## config.mk

```make
export PLATFORM = ihp-sg13g2
export DESIGN_NAME = dfd_trace_deframer
export DESIGN_NICKNAME = d
export VERILOG_FILES = /design/src/rtl/dfd_trace_deframer.sv
export SDC_FILE = /design/constraint.sdc
export NUM_CORES = 1
export LEC_CHECK = 0
export CORE_UTILIZATION = 50
export CTS_CLUSTER_SIZE = 5
export DETAILED_ROUTE_END_ITERATION = 6
export DONT_BUFFER_PORTS = 1
export PLACE_DENSITY = 0.75
export SLEW_MARGIN = 20
export SYNTH_ARGS = -nofsm -noshare
export SYNTH_HDL_FRONTEND = slang
export SYNTH_SLANG_ARGS = --single-unit
```

## constraint.sdc

```tcl
create_clock -name clock -period 3.2 [get_ports clock]
set_input_delay 0.64 -clock clock [delete_from_list [all_inputs] [get_ports clock]]
set_output_delay 0.64 -clock clock [all_outputs]
set_load 0.03 [all_outputs]
```

## src/rtl/dfd_trace_deframer.sv

```systemverilog
// Trace frame deframer: strips tail fill padding from fixed-length frames and
// forwards payload bytes through a single output register with per-frame byte counts.
module dfd_trace_deframer #(
    parameter int MAX_FRAME_LENGTH_IN_BYTES = 512,
    parameter int FRAME_CNT_W               = 16,
    localparam int FLW = $clog2(MAX_FRAME_LENGTH_IN_BYTES) + 1
) (
    input  logic                   clock,
    input  logic                   reset,
    input  logic                   frame_mode_enable,
    input  logic                   frame_closure_mode,
    input  logic [FLW-1:0]         frame_length,
    input  logic [7:0]             frame_fill_byte,
    input  logic                   in_valid,
    input  logic [7:0]             in_data,
    input  logic                   in_last,
    output logic                   in_ready,
    output logic                   out_valid,
    output logic [7:0]             out_data,
    input  logic                   out_ready,
    output logic                   frame_done,
    output logic [FLW-1:0]         frame_data_bytes,
    output logic [FRAME_CNT_W-1:0] frame_cnt,
    output logic                   cfg_err
);

    localparam logic [FLW-1:0] MAX_LEN = FLW'(MAX_FRAME_LENGTH_IN_BYTES);

    typedef enum logic [1:0] {IDLE, IN_FRAME, REPLAY} state_t;

    state_t                 state, state_nxt;
    logic [FLW-1:0]         byte_cnt, byte_cnt_nxt;
    logic [FLW-1:0]         run_cnt, run_cnt_nxt;
    logic [FLW-1:0]         data_cnt, data_cnt_nxt;
    logic                   sh_mode, sh_mode_nxt;
    logic                   sh_close, sh_close_nxt;
    logic [FLW-1:0]         sh_len, sh_len_nxt;
    logic [7:0]             sh_fill, sh_fill_nxt;
    logic [7:0]             pend_p0, pend_p0_nxt;
    logic                   close_pend, close_pend_nxt;
    logic                   vld_p1, vld_p1_nxt;
    logic [7:0]             data_p1, data_p1_nxt;
    logic                   done_p1, done_p1_nxt;
    logic [FLW-1:0]         fbytes_p1, fbytes_p1_nxt;
    logic [FRAME_CNT_W-1:0] fcnt, fcnt_nxt;
    logic                   cfg_err_q, cfg_err_nxt;

    logic                   slot_free, accept, frame_start, len_bad;
    logic                   cur_mode, cur_close, is_fill, closing, do_close;
    logic [FLW-1:0]         cur_len, close_bytes;
    logic [7:0]             cur_fill;

    // Live config applies to the first byte of a frame; shadows cover the rest.
    always_comb begin
        slot_free   = !vld_p1 || out_ready;
        in_ready    = !reset && (state != REPLAY) && slot_free;
        accept      = in_valid && in_ready;
        frame_start = (byte_cnt == '0);
        len_bad     = (frame_length == '0) || (frame_length > MAX_LEN);
        cur_mode    = frame_start ? frame_mode_enable  : sh_mode;
        cur_close   = frame_start ? frame_closure_mode : sh_close;
        cur_fill    = frame_start ? frame_fill_byte    : sh_fill;
        cur_len     = frame_start ? (len_bad ? MAX_LEN : frame_length) : sh_len;
        is_fill     = (in_data == cur_fill);
        closing     = ((byte_cnt + FLW'(1)) == cur_len) || (cur_close && in_last);
    end

    always_comb begin
        state_nxt      = state;
        byte_cnt_nxt   = byte_cnt;
        run_cnt_nxt    = run_cnt;
        data_cnt_nxt   = data_cnt;
        sh_mode_nxt    = sh_mode;
        sh_close_nxt   = sh_close;
        sh_len_nxt     = sh_len;
        sh_fill_nxt    = sh_fill;
        pend_p0_nxt    = pend_p0;
        close_pend_nxt = close_pend;
        vld_p1_nxt     = vld_p1 && !out_ready;
        data_p1_nxt    = data_p1;
        done_p1_nxt    = 1'b0;
        fbytes_p1_nxt  = fbytes_p1;
        fcnt_nxt       = fcnt;
        cfg_err_nxt    = cfg_err_q;
        do_close       = 1'b0;
        close_bytes    = data_cnt;

        case (state)
            IDLE, IN_FRAME: begin
                if (accept) begin
                    if (frame_start) begin
                        sh_mode_nxt  = cur_mode;
                        sh_close_nxt = cur_close;
                        sh_len_nxt   = cur_len;
                        sh_fill_nxt  = cur_fill;
                        if (cur_mode && len_bad) cfg_err_nxt = 1'b1;
                    end
                    if (!cur_mode) begin
                        vld_p1_nxt  = 1'b1;
                        data_p1_nxt = in_data;
                    end else begin
                        state_nxt    = IN_FRAME;
                        byte_cnt_nxt = byte_cnt + FLW'(1);
                        if (is_fill) begin
                            if (closing) do_close = 1'b1;
                            else         run_cnt_nxt = run_cnt + FLW'(1);
                        end else if (run_cnt == '0) begin
                            vld_p1_nxt   = 1'b1;
                            data_p1_nxt  = in_data;
                            data_cnt_nxt = data_cnt + FLW'(1);
                            close_bytes  = data_cnt + FLW'(1);
                            do_close     = closing;
                        end else begin
                            // The accept slot already carries the first fill of the run.
                            vld_p1_nxt     = 1'b1;
                            data_p1_nxt    = cur_fill;
                            data_cnt_nxt   = data_cnt + FLW'(1);
                            run_cnt_nxt    = run_cnt - FLW'(1);
                            pend_p0_nxt    = in_data;
                            close_pend_nxt = closing;
                            state_nxt      = REPLAY;
                        end
                    end
                end
            end
            REPLAY: begin
                if (slot_free) begin
                    vld_p1_nxt   = 1'b1;
                    data_cnt_nxt = data_cnt + FLW'(1);
                    if (run_cnt != '0) begin
                        data_p1_nxt = sh_fill;
                        run_cnt_nxt = run_cnt - FLW'(1);
                    end else begin
                        data_p1_nxt = pend_p0;
                        state_nxt   = IN_FRAME;
                        close_bytes = data_cnt + FLW'(1);
                        do_close    = close_pend;
                    end
                end
            end
            default: state_nxt = IDLE;
        endcase

        if (do_close) begin
            done_p1_nxt    = 1'b1;
            fbytes_p1_nxt  = close_bytes;
            fcnt_nxt       = fcnt + FRAME_CNT_W'(1);
            byte_cnt_nxt   = '0;
            run_cnt_nxt    = '0;
            data_cnt_nxt   = '0;
            close_pend_nxt = 1'b0;
            state_nxt      = IDLE;
        end
    end

    // Control and output registers
    always_ff @(posedge clock) begin
        if (reset) begin
            state      <= IDLE;
            byte_cnt   <= '0;
            run_cnt    <= '0;
            data_cnt   <= '0;
            close_pend <= 1'b0;
            vld_p1     <= 1'b0;
            data_p1    <= '0;
            done_p1    <= 1'b0;
            fbytes_p1  <= '0;
            fcnt       <= '0;
            cfg_err_q  <= 1'b0;
        end else begin
            state      <= state_nxt;
            byte_cnt   <= byte_cnt_nxt;
            run_cnt    <= run_cnt_nxt;
            data_cnt   <= data_cnt_nxt;
            close_pend <= close_pend_nxt;
            vld_p1     <= vld_p1_nxt;
            data_p1    <= data_p1_nxt;
            done_p1    <= done_p1_nxt;
            fbytes_p1  <= fbytes_p1_nxt;
            fcnt       <= fcnt_nxt;
            cfg_err_q  <= cfg_err_nxt;
        end
    end

    // Shadow config and held byte are only read after being loaded in the same frame
    always_ff @(posedge clock) begin
        sh_mode  <= sh_mode_nxt;
        sh_close <= sh_close_nxt;
        sh_len   <= sh_len_nxt;
        sh_fill  <= sh_fill_nxt;
        pend_p0  <= pend_p0_nxt;
    end

    assign out_valid        = vld_p1;
    assign out_data         = data_p1;
    assign frame_done       = done_p1;
    assign frame_data_bytes = fbytes_p1;
    assign frame_cnt        = fcnt;
    assign cfg_err          = cfg_err_q;

endmodule

```

Word-level counts from Yosys, hierarchy flattened. Cells that the tools add are included.

Flip-flop bits (word level): 98. Input port bits: 33. Output and inout bits: 38. Word-level logic and storage cells: 119.

Add/sub/neg operators: 5. $lt $le $gt $ge: 1. Eq/ne operators: 14. Mux-type cells: 53. Bitwise logic cells: 2. Reductions and logical operators: 28.

Operators by type and width (number): $mux 10 (19); $pmux 10 s2 (3); $mux 8 (7); $add 10x1->10 const B (3); $logic_not 10->1 (3); $add 16x1->16 const B (1); $pmux 8 s2 (1); $mux 1 (14); $ne 2x2->1 const B (7); $mux 2 (6); $reduce_and 4->1 (3); $eq 10x10->1 (1); $gt 10x10->1 const B (1); $reduce_and 5->1 (2); $reduce_bool 10->1 (1); $sub 10x1->10 const B (1); $ne 3x3->1 const B (3); $eq 8x8->1 (1); $reduce_and 7->1 (1); $logic_and 1x1->1 (6); $reduce_and 3->1 (2); $pmux 1 s2 (2); $pmux 2 s2 (1); $reduce_or 2->1 (2); other kinds (7) (12).

Logic depth before layout (Yosys ltp). Gate-level depths: netlist of run 1.

Depth after elaboration: 12. Depth in mapped cells: 15. Depth with buffers taken out: 9.

Worst setup path after synthesis of run 1. Ideal clock, no wire load.

Path type: input port to flip-flop. Start point: input port frame_length[9]. End point: register fcnt[11], in the netlist frame_cnt[11]. Setup time: 0.122 ns. Arrival: 1.987 ns. Required time: 3.078 ns. Path slack: 1.091 ns. Cell stages on the path: 11. Buffers on the path: 3. Path through: buf_1 nor2b_1 mux2_1 o21ai_1 mux2_1 or4_1 buf_4 a21o_1 buf_4 nor3_1 mux2_1.

Longest elaborated chain between the ends: 11. Elaborated cells between the ends (all ways): 13. Those cells by class: order compare: 1; eq/ne: 1; mux: 8; reduce/logical: 3.

RTL lines: start: declaration (line 12) `input logic [FLW-1:0] frame_length,`; $gt 10x10->1 or $logic_not 10->1 (tied branches) (line 59) `len_bad = (frame_length == '0) || (frame_length > MAX_LEN);`; $logic_or 1x1->1 (line 59); $mux 10 * (2 in a row) (line 63) `cur_len = frame_start ? (len_bad ? MAX_LEN : frame_length) : sh_len;`; $eq 10x10->1 * (line 65) `closing = ((byte_cnt + FLW'(1)) == cur_len) || (cur_close && in_last);`; $logic_or 1x1->1 * (line 65); $mux 1 (on tied branches) (line 107, 105); $mux 1 * (line 104) `if (is_fill) begin`; $mux 1 * (line 98) `if (!cur_mode) begin`; $mux 1 * (line 90) `if (accept) begin`; $pmux 1 s2 * (line 88) `case (state)`; end signal: assignment (line 180) `fcnt <= fcnt_nxt;`; end: declaration (line 45) `logic [FRAME_CNT_W-1:0] fcnt, fcnt_nxt;`.

Mark *: on every way between the ends. The rest lies on a longest branch, timed or not. A chain may end at the register's enable or synchronous reset.

Final worst setup path of run 1.
Start point: register byte_cnt[4]. End point: register byte_cnt[4].

Longest elaborated chain between the ends: 10. Elaborated cells between the ends (all ways): 18. Those cells by class: add/sub: 1; eq/ne: 2; mux: 10; reduce/logical: 5.

RTL lines: start: declaration (line 32) `logic [FLW-1:0] byte_cnt, byte_cnt_nxt;`; start signal: assignment (line 172) `byte_cnt <= byte_cnt_nxt;`; parallel branches: the longest is 10 deep, another holds $add 10x1->10.

Several ways; the timed one is not identified.

==> results of run 1 <==
[Yosys cell counts (8+ instances only)]
| cell | instances |
|---|---|
| a21o_1 | 9 |
| a21oi_1 | 42 |
| a221oi_1 | 11 |
| and2_1 | 14 |
| buf_1 | 30 |
| buf_2 | 8 |
| buf_4 | 11 |
| dfrbpq_1 | 98 |
| inv_1 | 20 |
| mux2_1 | 65 |
| nand2_1 | 85 |
| nand2b_1 | 17 |
| nand3_1 | 28 |
| nand4_1 | 20 |
| nor2_1 | 55 |
| nor2b_1 | 32 |
| nor3_1 | 13 |
| nor4_1 | 12 |
| o21ai_1 | 21 |
| xnor2_1 | 26 |
| xor2_1 | 34 |
[logic make-up after synthesis]
family / Yosys count / synth area share (%)
mux: 65 / 10.60
other cells: 1 / 0.06523
simple gates: 303 / 23.92
compound gates: 86 / 7.925
buf+inv: 76 / 6.507
flops: 98 / 43.15
xor+xnor: 60 / 7.828
[critical path: cells and delay by family, from the launching register on]
kind,cells,cell delay [ns]
flops,1,0.25
buf+inv,3,0.59
simple gates,7,1.33
xor+xnor,1,0.09
mux,1,0.21
[final timing paths]
kind | start | to | slack (ns) | depth (start not counted)
min | pend_p0[4] | pend_p0[4] | 0.32 | 1
max reg2reg | byte_cnt[4] | byte_cnt[4] | 0.60 | 12
max | byte_cnt[4] | byte_cnt[4] | 0.60 | 12
min reg2reg | pend_p0[4] | pend_p0[4] | 0.32 | 1
[power by group]
group	switching, mW	total (mW)	internal, mW
Sequential	0.190	2.25	2.06
Combinational	0.639	1.23	0.589
Clock	0.372	1.13	0.761
Total	1.20	4.61	3.41
[routing by layer]
layer / vias up / GRT usage [%] / share of wire (%)
Metal5: - / 0 / 0
Metal4: 0 / 0.1987 / 4.3
Metal3: 138 / 11.48 / 42
Metal2: 2133 / 20.44 / 54
Metal1: 2517 / - / -
[through the flow]
step / setup slack (ns) / area (um2) / utilization, % / total power [mW] / hold WS, ns
floorplan: 1.091 / 11830 / - / 3.271 / 0.2704
global placement: 0.6946 / 11450 / 52.18 / 3.432 / 0.2956
detailed placement: 0.5870 / 11450 / 52.18 / 3.477 / 0.3107
CTS: 0.5759 / 12270 / 55.95 / 4.633 / 0.3191
global route: 0.3361 / 12270 / 55.95 / 4.858 / 0.3334
finish: 0.5970 / 12270 / 55.95 / 4.613 / 0.3155
[registers in the layout (all words and copies together), names as in the netlist, 2 cells and up]
name,count
frame_cnt,16
byte_cnt,10
data_cnt,10
frame_data_bytes,10
run_cnt,10
sh_len,10
out_data,8
pend_p0,8
sh_fill,8
state,2
[final cells by class]
type | instances | area [um2] | share of cell area, %
clock inverters | 14 | 76.20 | 0.6209
inverters | 20 | 108.9 | 0.8870
repair buffers | 32 | 232.2 | 1.892
clock buffers | 17 | 749.3 | 6.106
tie cells | 98 | 711.2 | 5.795
multi-input cells | 514 | 5594 | 45.58
flip-flops and latches | 98 | 4801 | 39.12
==> metrics, run 1 <==
Metal3 wire length 8020 um; Top FF cell, synth dfrbpq_1; drt total wl 19,030 um; Post-CTS Hold Fix Bufs 0; via count 4,788; H-tree depth 4; WL/cell 24.00 um; syn_area_per_cell 16.15 um2; area share of the leading cell type in the synthesized netlist 43.15%; Final Hold Viols 0; Max-Cap Viols 0; grt ovf 0; first-pass GRT wire length 30,580 um; Seq cells post-synth 98; crit path cell chain nor4_2, and3_1, buf_1, mux2_1, xnor2_1, or4_1, or4_1, nand2b_1, and2_1, buf_1, buf_1, nor2_1; latest clock arrival within the worst-skew pair 0.30 ns; commonest non-fill, non-tap cells in the layout dfrbpq_1 (98), tiehi (98), nand2_1 (85); DRC Markers 0; CP max FO 8; # setup viols final 0; synth top area cells dfrbpq_1 (43%), mux2_1 (11%), nand2_1 (5.5%), xor2_1 (4.4%), nor2_1 (3.6%); Mapped Area 0.01113 mm2; DRT Pass-1 Iters 4; Initial Util 50.72%; nets 814; Via density 6.038; violated checks fanout limit; largest net degree at the start of global routing 57; vias in the first global route 4,669; length of routed wiring on Metal2 10,200 um; CTS buffer count 17; post-route insts no fill 793; GRT Util Overall 7.780%; most frequent CP cell buf_1; CTS sink cnt 98; Max rail drop VDD 5.572 mV; Worst setup EP type register; share of post-route cells with drive strength above 1 2.522%; drt first-iter violations 268; slowest CP cell dfrbpq_1; buffers added on ports 0; post-synthesis sequential area ratio 43.15%; skew final 0.01319 ns; final period utilization 81.34%; DIE AREA 0.03392 mm2; initial antenna violation count 0; P&R area growth vs syn 10.31%; distinct cell type count after synthesis 32; Static Leakage 669.6 nW; root buffer cell buf_8; warnings from Yosys 1; Die Y 184.2 um; status complete, but fails checks; Setup Total Neg Slack 0 ns; Slew HR 78.33%; Boundary Pins 71; Final min period 2.603 ns; required time at the worst-slack endpoint 3.38 ns; Die W 184.2 um; row cnt 39; Max Fclk 384.2 MHz; unrepaired setup endpoints after global routing false; total length of routed Metal4 wires 810 um; crit path kind reg -> reg; gpl congestion 0.4684; post-CTS resize count 0; Worst Path Arrival 2.78 ns; Worst path max stage delay 0.25 ns; CTS tree built; Final Slew Violations 0; remaining antenna violation count 0; Pwr Density 375.9 mW/mm2; Hold Path Class reg -> reg; dominant cell type by area after synthesis dfrbpq_1; Clock transition at path regs 0.03 ns; buffer levels on the longest clock path 2; Placeable Area 0.02194 mm2; nature of the critical path startpoint register; max-fanout violation count 1; # diodes 0; FILL cells 1,156; postcts setup bufs 0; Post-DP HPWL 14,790 um; Tightest Pin Transition 0.5434 ns; dpl cells 762; n_taps 0; Mapped Cells 689
(Power assumes the default switching activity.)
==> run 2: changes to the inputs <==
--- a/config.mk
+++ b/config.mk
@@ -5,11 +5,12 @@
 export SDC_FILE = /design/constraint.sdc
 export NUM_CORES = 1
 export LEC_CHECK = 0
+export ABC_AREA = 1
 export CORE_UTILIZATION = 50
 export CTS_CLUSTER_SIZE = 5
 export DETAILED_ROUTE_END_ITERATION = 6
 export DONT_BUFFER_PORTS = 1
-export PLACE_DENSITY = 0.75
+export PLACE_DENSITY = 0.78
 export SLEW_MARGIN = 20
 export SYNTH_ARGS = -nofsm -noshare
 export SYNTH_HDL_FRONTEND = slang
==> constraint.sdc (replaced) <==
create_clock -name clock -period 2.32 [get_ports clock]
set_input_delay 0.464 -clock clock [delete_from_list [all_inputs] [get_ports clock]]
set_output_delay 0.464 -clock clock [all_outputs]
set_load 0.03 [all_outputs]
==> run 2 against run 1 <==
Effect of this change: the flow still finishes with violations (fanout limit); design area is 3.9% higher; first-iteration DRC count is 4.1% lower; total power is 33% higher; clock skew is 0.0089 ns lower; worst setup slack worse by 0.38 ns; critical path depth is 6 higher; global-route usage hardly changed; non-clock buffer count is 25 higher; routed wire length hardly changed; critical endpoint is now frame_data_bytes[8].
==> metrics, run 2 <==
Mapped Area 0.01115 mm2 (+0.20%); largest family of logic cells by synthesized area simple AND/OR/NAND/NOR gates; R2R depth 18 (+6); via count 5,365 (+12%); Slew HR 87.45% (+9.1 points); CTS sink cnt 98 (unchanged); CTS tree built; dpl cells 959 (+26%); required time at the worst-slack endpoint 2.48 ns (-0.90 ns); post-route insts no fill 997 (+26%); Die W 184.3 um (about the same); CTS buffer count 17 (unchanged); Die Y 184.3 um (about the same); DRT Pass-1 Iters 4 (unchanged); Seq cells post-synth 98 (unchanged); root buffer cell buf_8; buffers added on ports 0 (unchanged); skew final 0.004247 ns (-0.008947 ns); final period utilization 90.81% (+9.5 points); worst hold endpoint frame_cnt[13]; H-tree depth 4 (unchanged); first-pass GRT wire length 31,170 um (+1.9%); Largest register FFs 16 (unchanged); FILL cells 1,240 (+7.3%); max-fanout violation count 1 (unchanged); nature of the critical path startpoint register; Hold Path Class in -> reg; gpl congestion 0.4463 (-4.7%); drt total wl 19,040 um (about the same); Max rail drop VDD 18.07 mV (+220%); XOR/XNOR share of the synthesized area 4.297% (-3.5 points); cell with the most instances after synthesis nand2_1; WL/cell 19.09 um (-20%); Via density 5.381 (-11%); # setup viols final 0 (unchanged); Final Slew Violations 0 (unchanged); n_taps 0 (unchanged); buffer levels on the longest clock path 2 (unchanged); Tightest Pin Transition 0.3146 ns (-0.2288 ns); multi-input logic area 0.005521 mm2 (-1.3%); Post-CTS Hold Fix Bufs 0 (unchanged); most common cell after layout, fill and taps aside nand2_1; hold path startpoint reset; vias in the first global route 5,188 (+11%); Clock transition at path regs 0.03 ns (about the same); Initial Util 50.82% (+0.099 points); distinct cell type count after synthesis 28 (-13%); Max-Cap Viols 0 (unchanged); Final min period 2.107 ns (-0.4962 ns); DRC Markers 0 (unchanged); warnings from Yosys 1 (unchanged); Final Hold Viols 0 (unchanged); syn_area_per_cell 13.15 um2 (-19%); share of post-route cells with drive strength above 1 5.817% (+3.3 points); initial antenna violation count 0 (unchanged); Top FF cell, synth dfrbpq_1; Synth top cells by count nand2_1 (209), nor2_1 (131), dfrbpq_1 (98); simple-gate area share of the yosys netlist 34.33% (+10 points); hold depth 1 (unchanged); dominant cell type by area after synthesis dfrbpq_1; Placeable Area 0.02194 mm2 (unchanged); violated checks fanout limit; Worst Path Arrival 2.27 ns (-0.51 ns); commonest non-fill, non-tap cells in the layout nand2_1 (207), nor2_1 (130), dfrbpq_1 (98), tiehi (98), inv_1 (90); synth top area cells dfrbpq_1 (43%), nand2_1 (14%), nor2_1 (8.5%), a21oi_1 (6.5%), nand3_1 (4.1%); Seq. cell area 0.004801 mm2 (unchanged); Mapped Cells 848 (+23%); drt first-iter violations 257 (-4.1%); latest clock arrival within the worst-skew pair 0.30 ns (about the same); Max Fclk 474.7 MHz (+24%); nets 1,018 (+25%); largest net degree at the start of global routing 21 (-63%); post-synthesis mux area share 0.8138% (-9.8 points); Worst setup EP type register; GRT Util Overall 7.829% (+0.049 points); row cnt 39 (unchanged); overall power 6.119 mW (+33%); CP max FO 7 (-1); # diodes 0 (unchanged); Pwr Density 479.9 mW/mm2 (+28%); crit path kind reg -> reg; worst r2r dst frame_data_bytes[8]; grt ovf 0 (unchanged); Post-DP HPWL 15,220 um (+2.9%); P&R area growth vs syn 14.37%; FF-to-FF setup slack 0.21 ns (-0.38 ns); area share of the leading cell type in the synthesized netlist 43.07% (-0.084 points); DIE AREA 0.03397 mm2 (+0.16%); post-synthesis sequential area ratio 43.07% (-0.084 points); Static Leakage 625.4 nW (-6.6%); status complete, but fails checks; Boundary Pins 71 (unchanged); Compound-Gate Fraction of Synth Area 9.928% (+2.0 points); remaining antenna violation count 0 (unchanged); r2r startpoint byte_cnt[0]
run 2: changes by cell type in the layout (fill, tap and decap cells not counted), moves of 10 or more:
cell | before | now
nand2_2 | 0 | 15
a21oi_1 | 42 | 79
inv_1 | 34 | 90
nor4_1 | 12 | 0
nand3_1 | 28 | 50
and2_1 | 14 | 1
nor2_1 | 55 | 130
mux2_1 | 65 | 5
nand2_1 | 85 | 207
nand2b_1 | 17 | 27
buf_1 | 32 | 47
nand4_1 | 20 | 3
xor2_1 | 34 | 3
run 2: worst max-delay path, cell delays in order, from the launching register on:
cell	delay, ns
dfrbpq_1	0.22
nor2_1	0.10
nor2b_2	0.16
nand2_2	0.08
buf_1	0.13
buf_1	0.12
o21ai_1	0.15
xnor2_1	0.12
nand2_1	0.08
nor2_2	0.07
nand2_2	0.10
nand2_1	0.05
nand2_1	0.13
nand2_2	0.11
buf_1	0.14
nand2_1	0.07
nand2_1	0.04
nand2_1	0.06
o21ai_1	0.04
run 2: cell families (layout without fill, tap and decap cells):
group                     after synthesis  count (layout)
AOI/OAI and AO/OA                     117             117
xor gates and xnor gates               33              33
other                                   1              98
and+or+nand+nor                       481             481
muxes                                   5               5
DFF                                    98              98
buffers and inverters                 113             165
run 2: power by group:
group          total (mW)  switching (mW)  internal, mW
clock                1.58           0.528          1.05
combinational        1.68            1.03         0.648
sequential           2.86           0.151          2.71
run 2: layout make-up:
type / instances / area share (%)
multi-input combinational: 636 / 43.30
sequential: 98 / 37.65
clock buffer: 17 / 5.877
tie: 98 / 5.578
timing repair buffer: 57 / 3.657
inverter: 77 / 3.330
clock inverter: 14 / 0.5977
run 2: repair_timing:
| item | in CTS | in global routing |
|---|---|---|
| setup endpoints to repair | 0 | 26 |
| gates resized for setup | 0 | 11 |
| setup buffers | 0 | 7 |
run 2: metal layers:
metal / global-route usage, % / vias up / routed length [um] / part of all wire (%)
Metal3: 11.21 / 86 / 7705 / 40
Metal1: - / 2943 / - / -
Metal5: 0 / - / 0 / 0
Metal2: 21.22 / 2336 / 10900 / 57
Metal4: 0 / 0 / 427 / 2.2
run 2: worst max-delay path by stage:
stage / slack [ns] / to / start / depth (start not counted)
after floorplan: 0.35 / run_cnt[9] / out_ready / 14
after CTS: 0.11 / frame_data_bytes[8] / byte_cnt[0] / 17
final: 0.21 / frame_data_bytes[8] / byte_cnt[0] / 18
after global routing: -0.001 / frame_data_bytes[8] / byte_cnt[7] / 19
after global placement: 0.22 / frame_data_bytes[8] / byte_cnt[0] / 17
after detailed placement: 0.13 / byte_cnt[1] / byte_cnt[0] / 17
run 2: per-stage QoR:
stage	TNS, ns	worst slack [ns]	area (um2)	hold WS (ns)	utilization (%)
after floorplan	0	0.3532	11850	0.2680	-
after global placement	0	0.2204	11840	0.2797	54.00
after detailed placement	0	0.1269	11840	0.2839	54.00
after CTS	0	0.1147	12670	0.2045	57.76
after global routing	-0.0009588	-0.0009588	12750	0.1904	58.12
final	0	0.2132	12750	0.2183	58.12
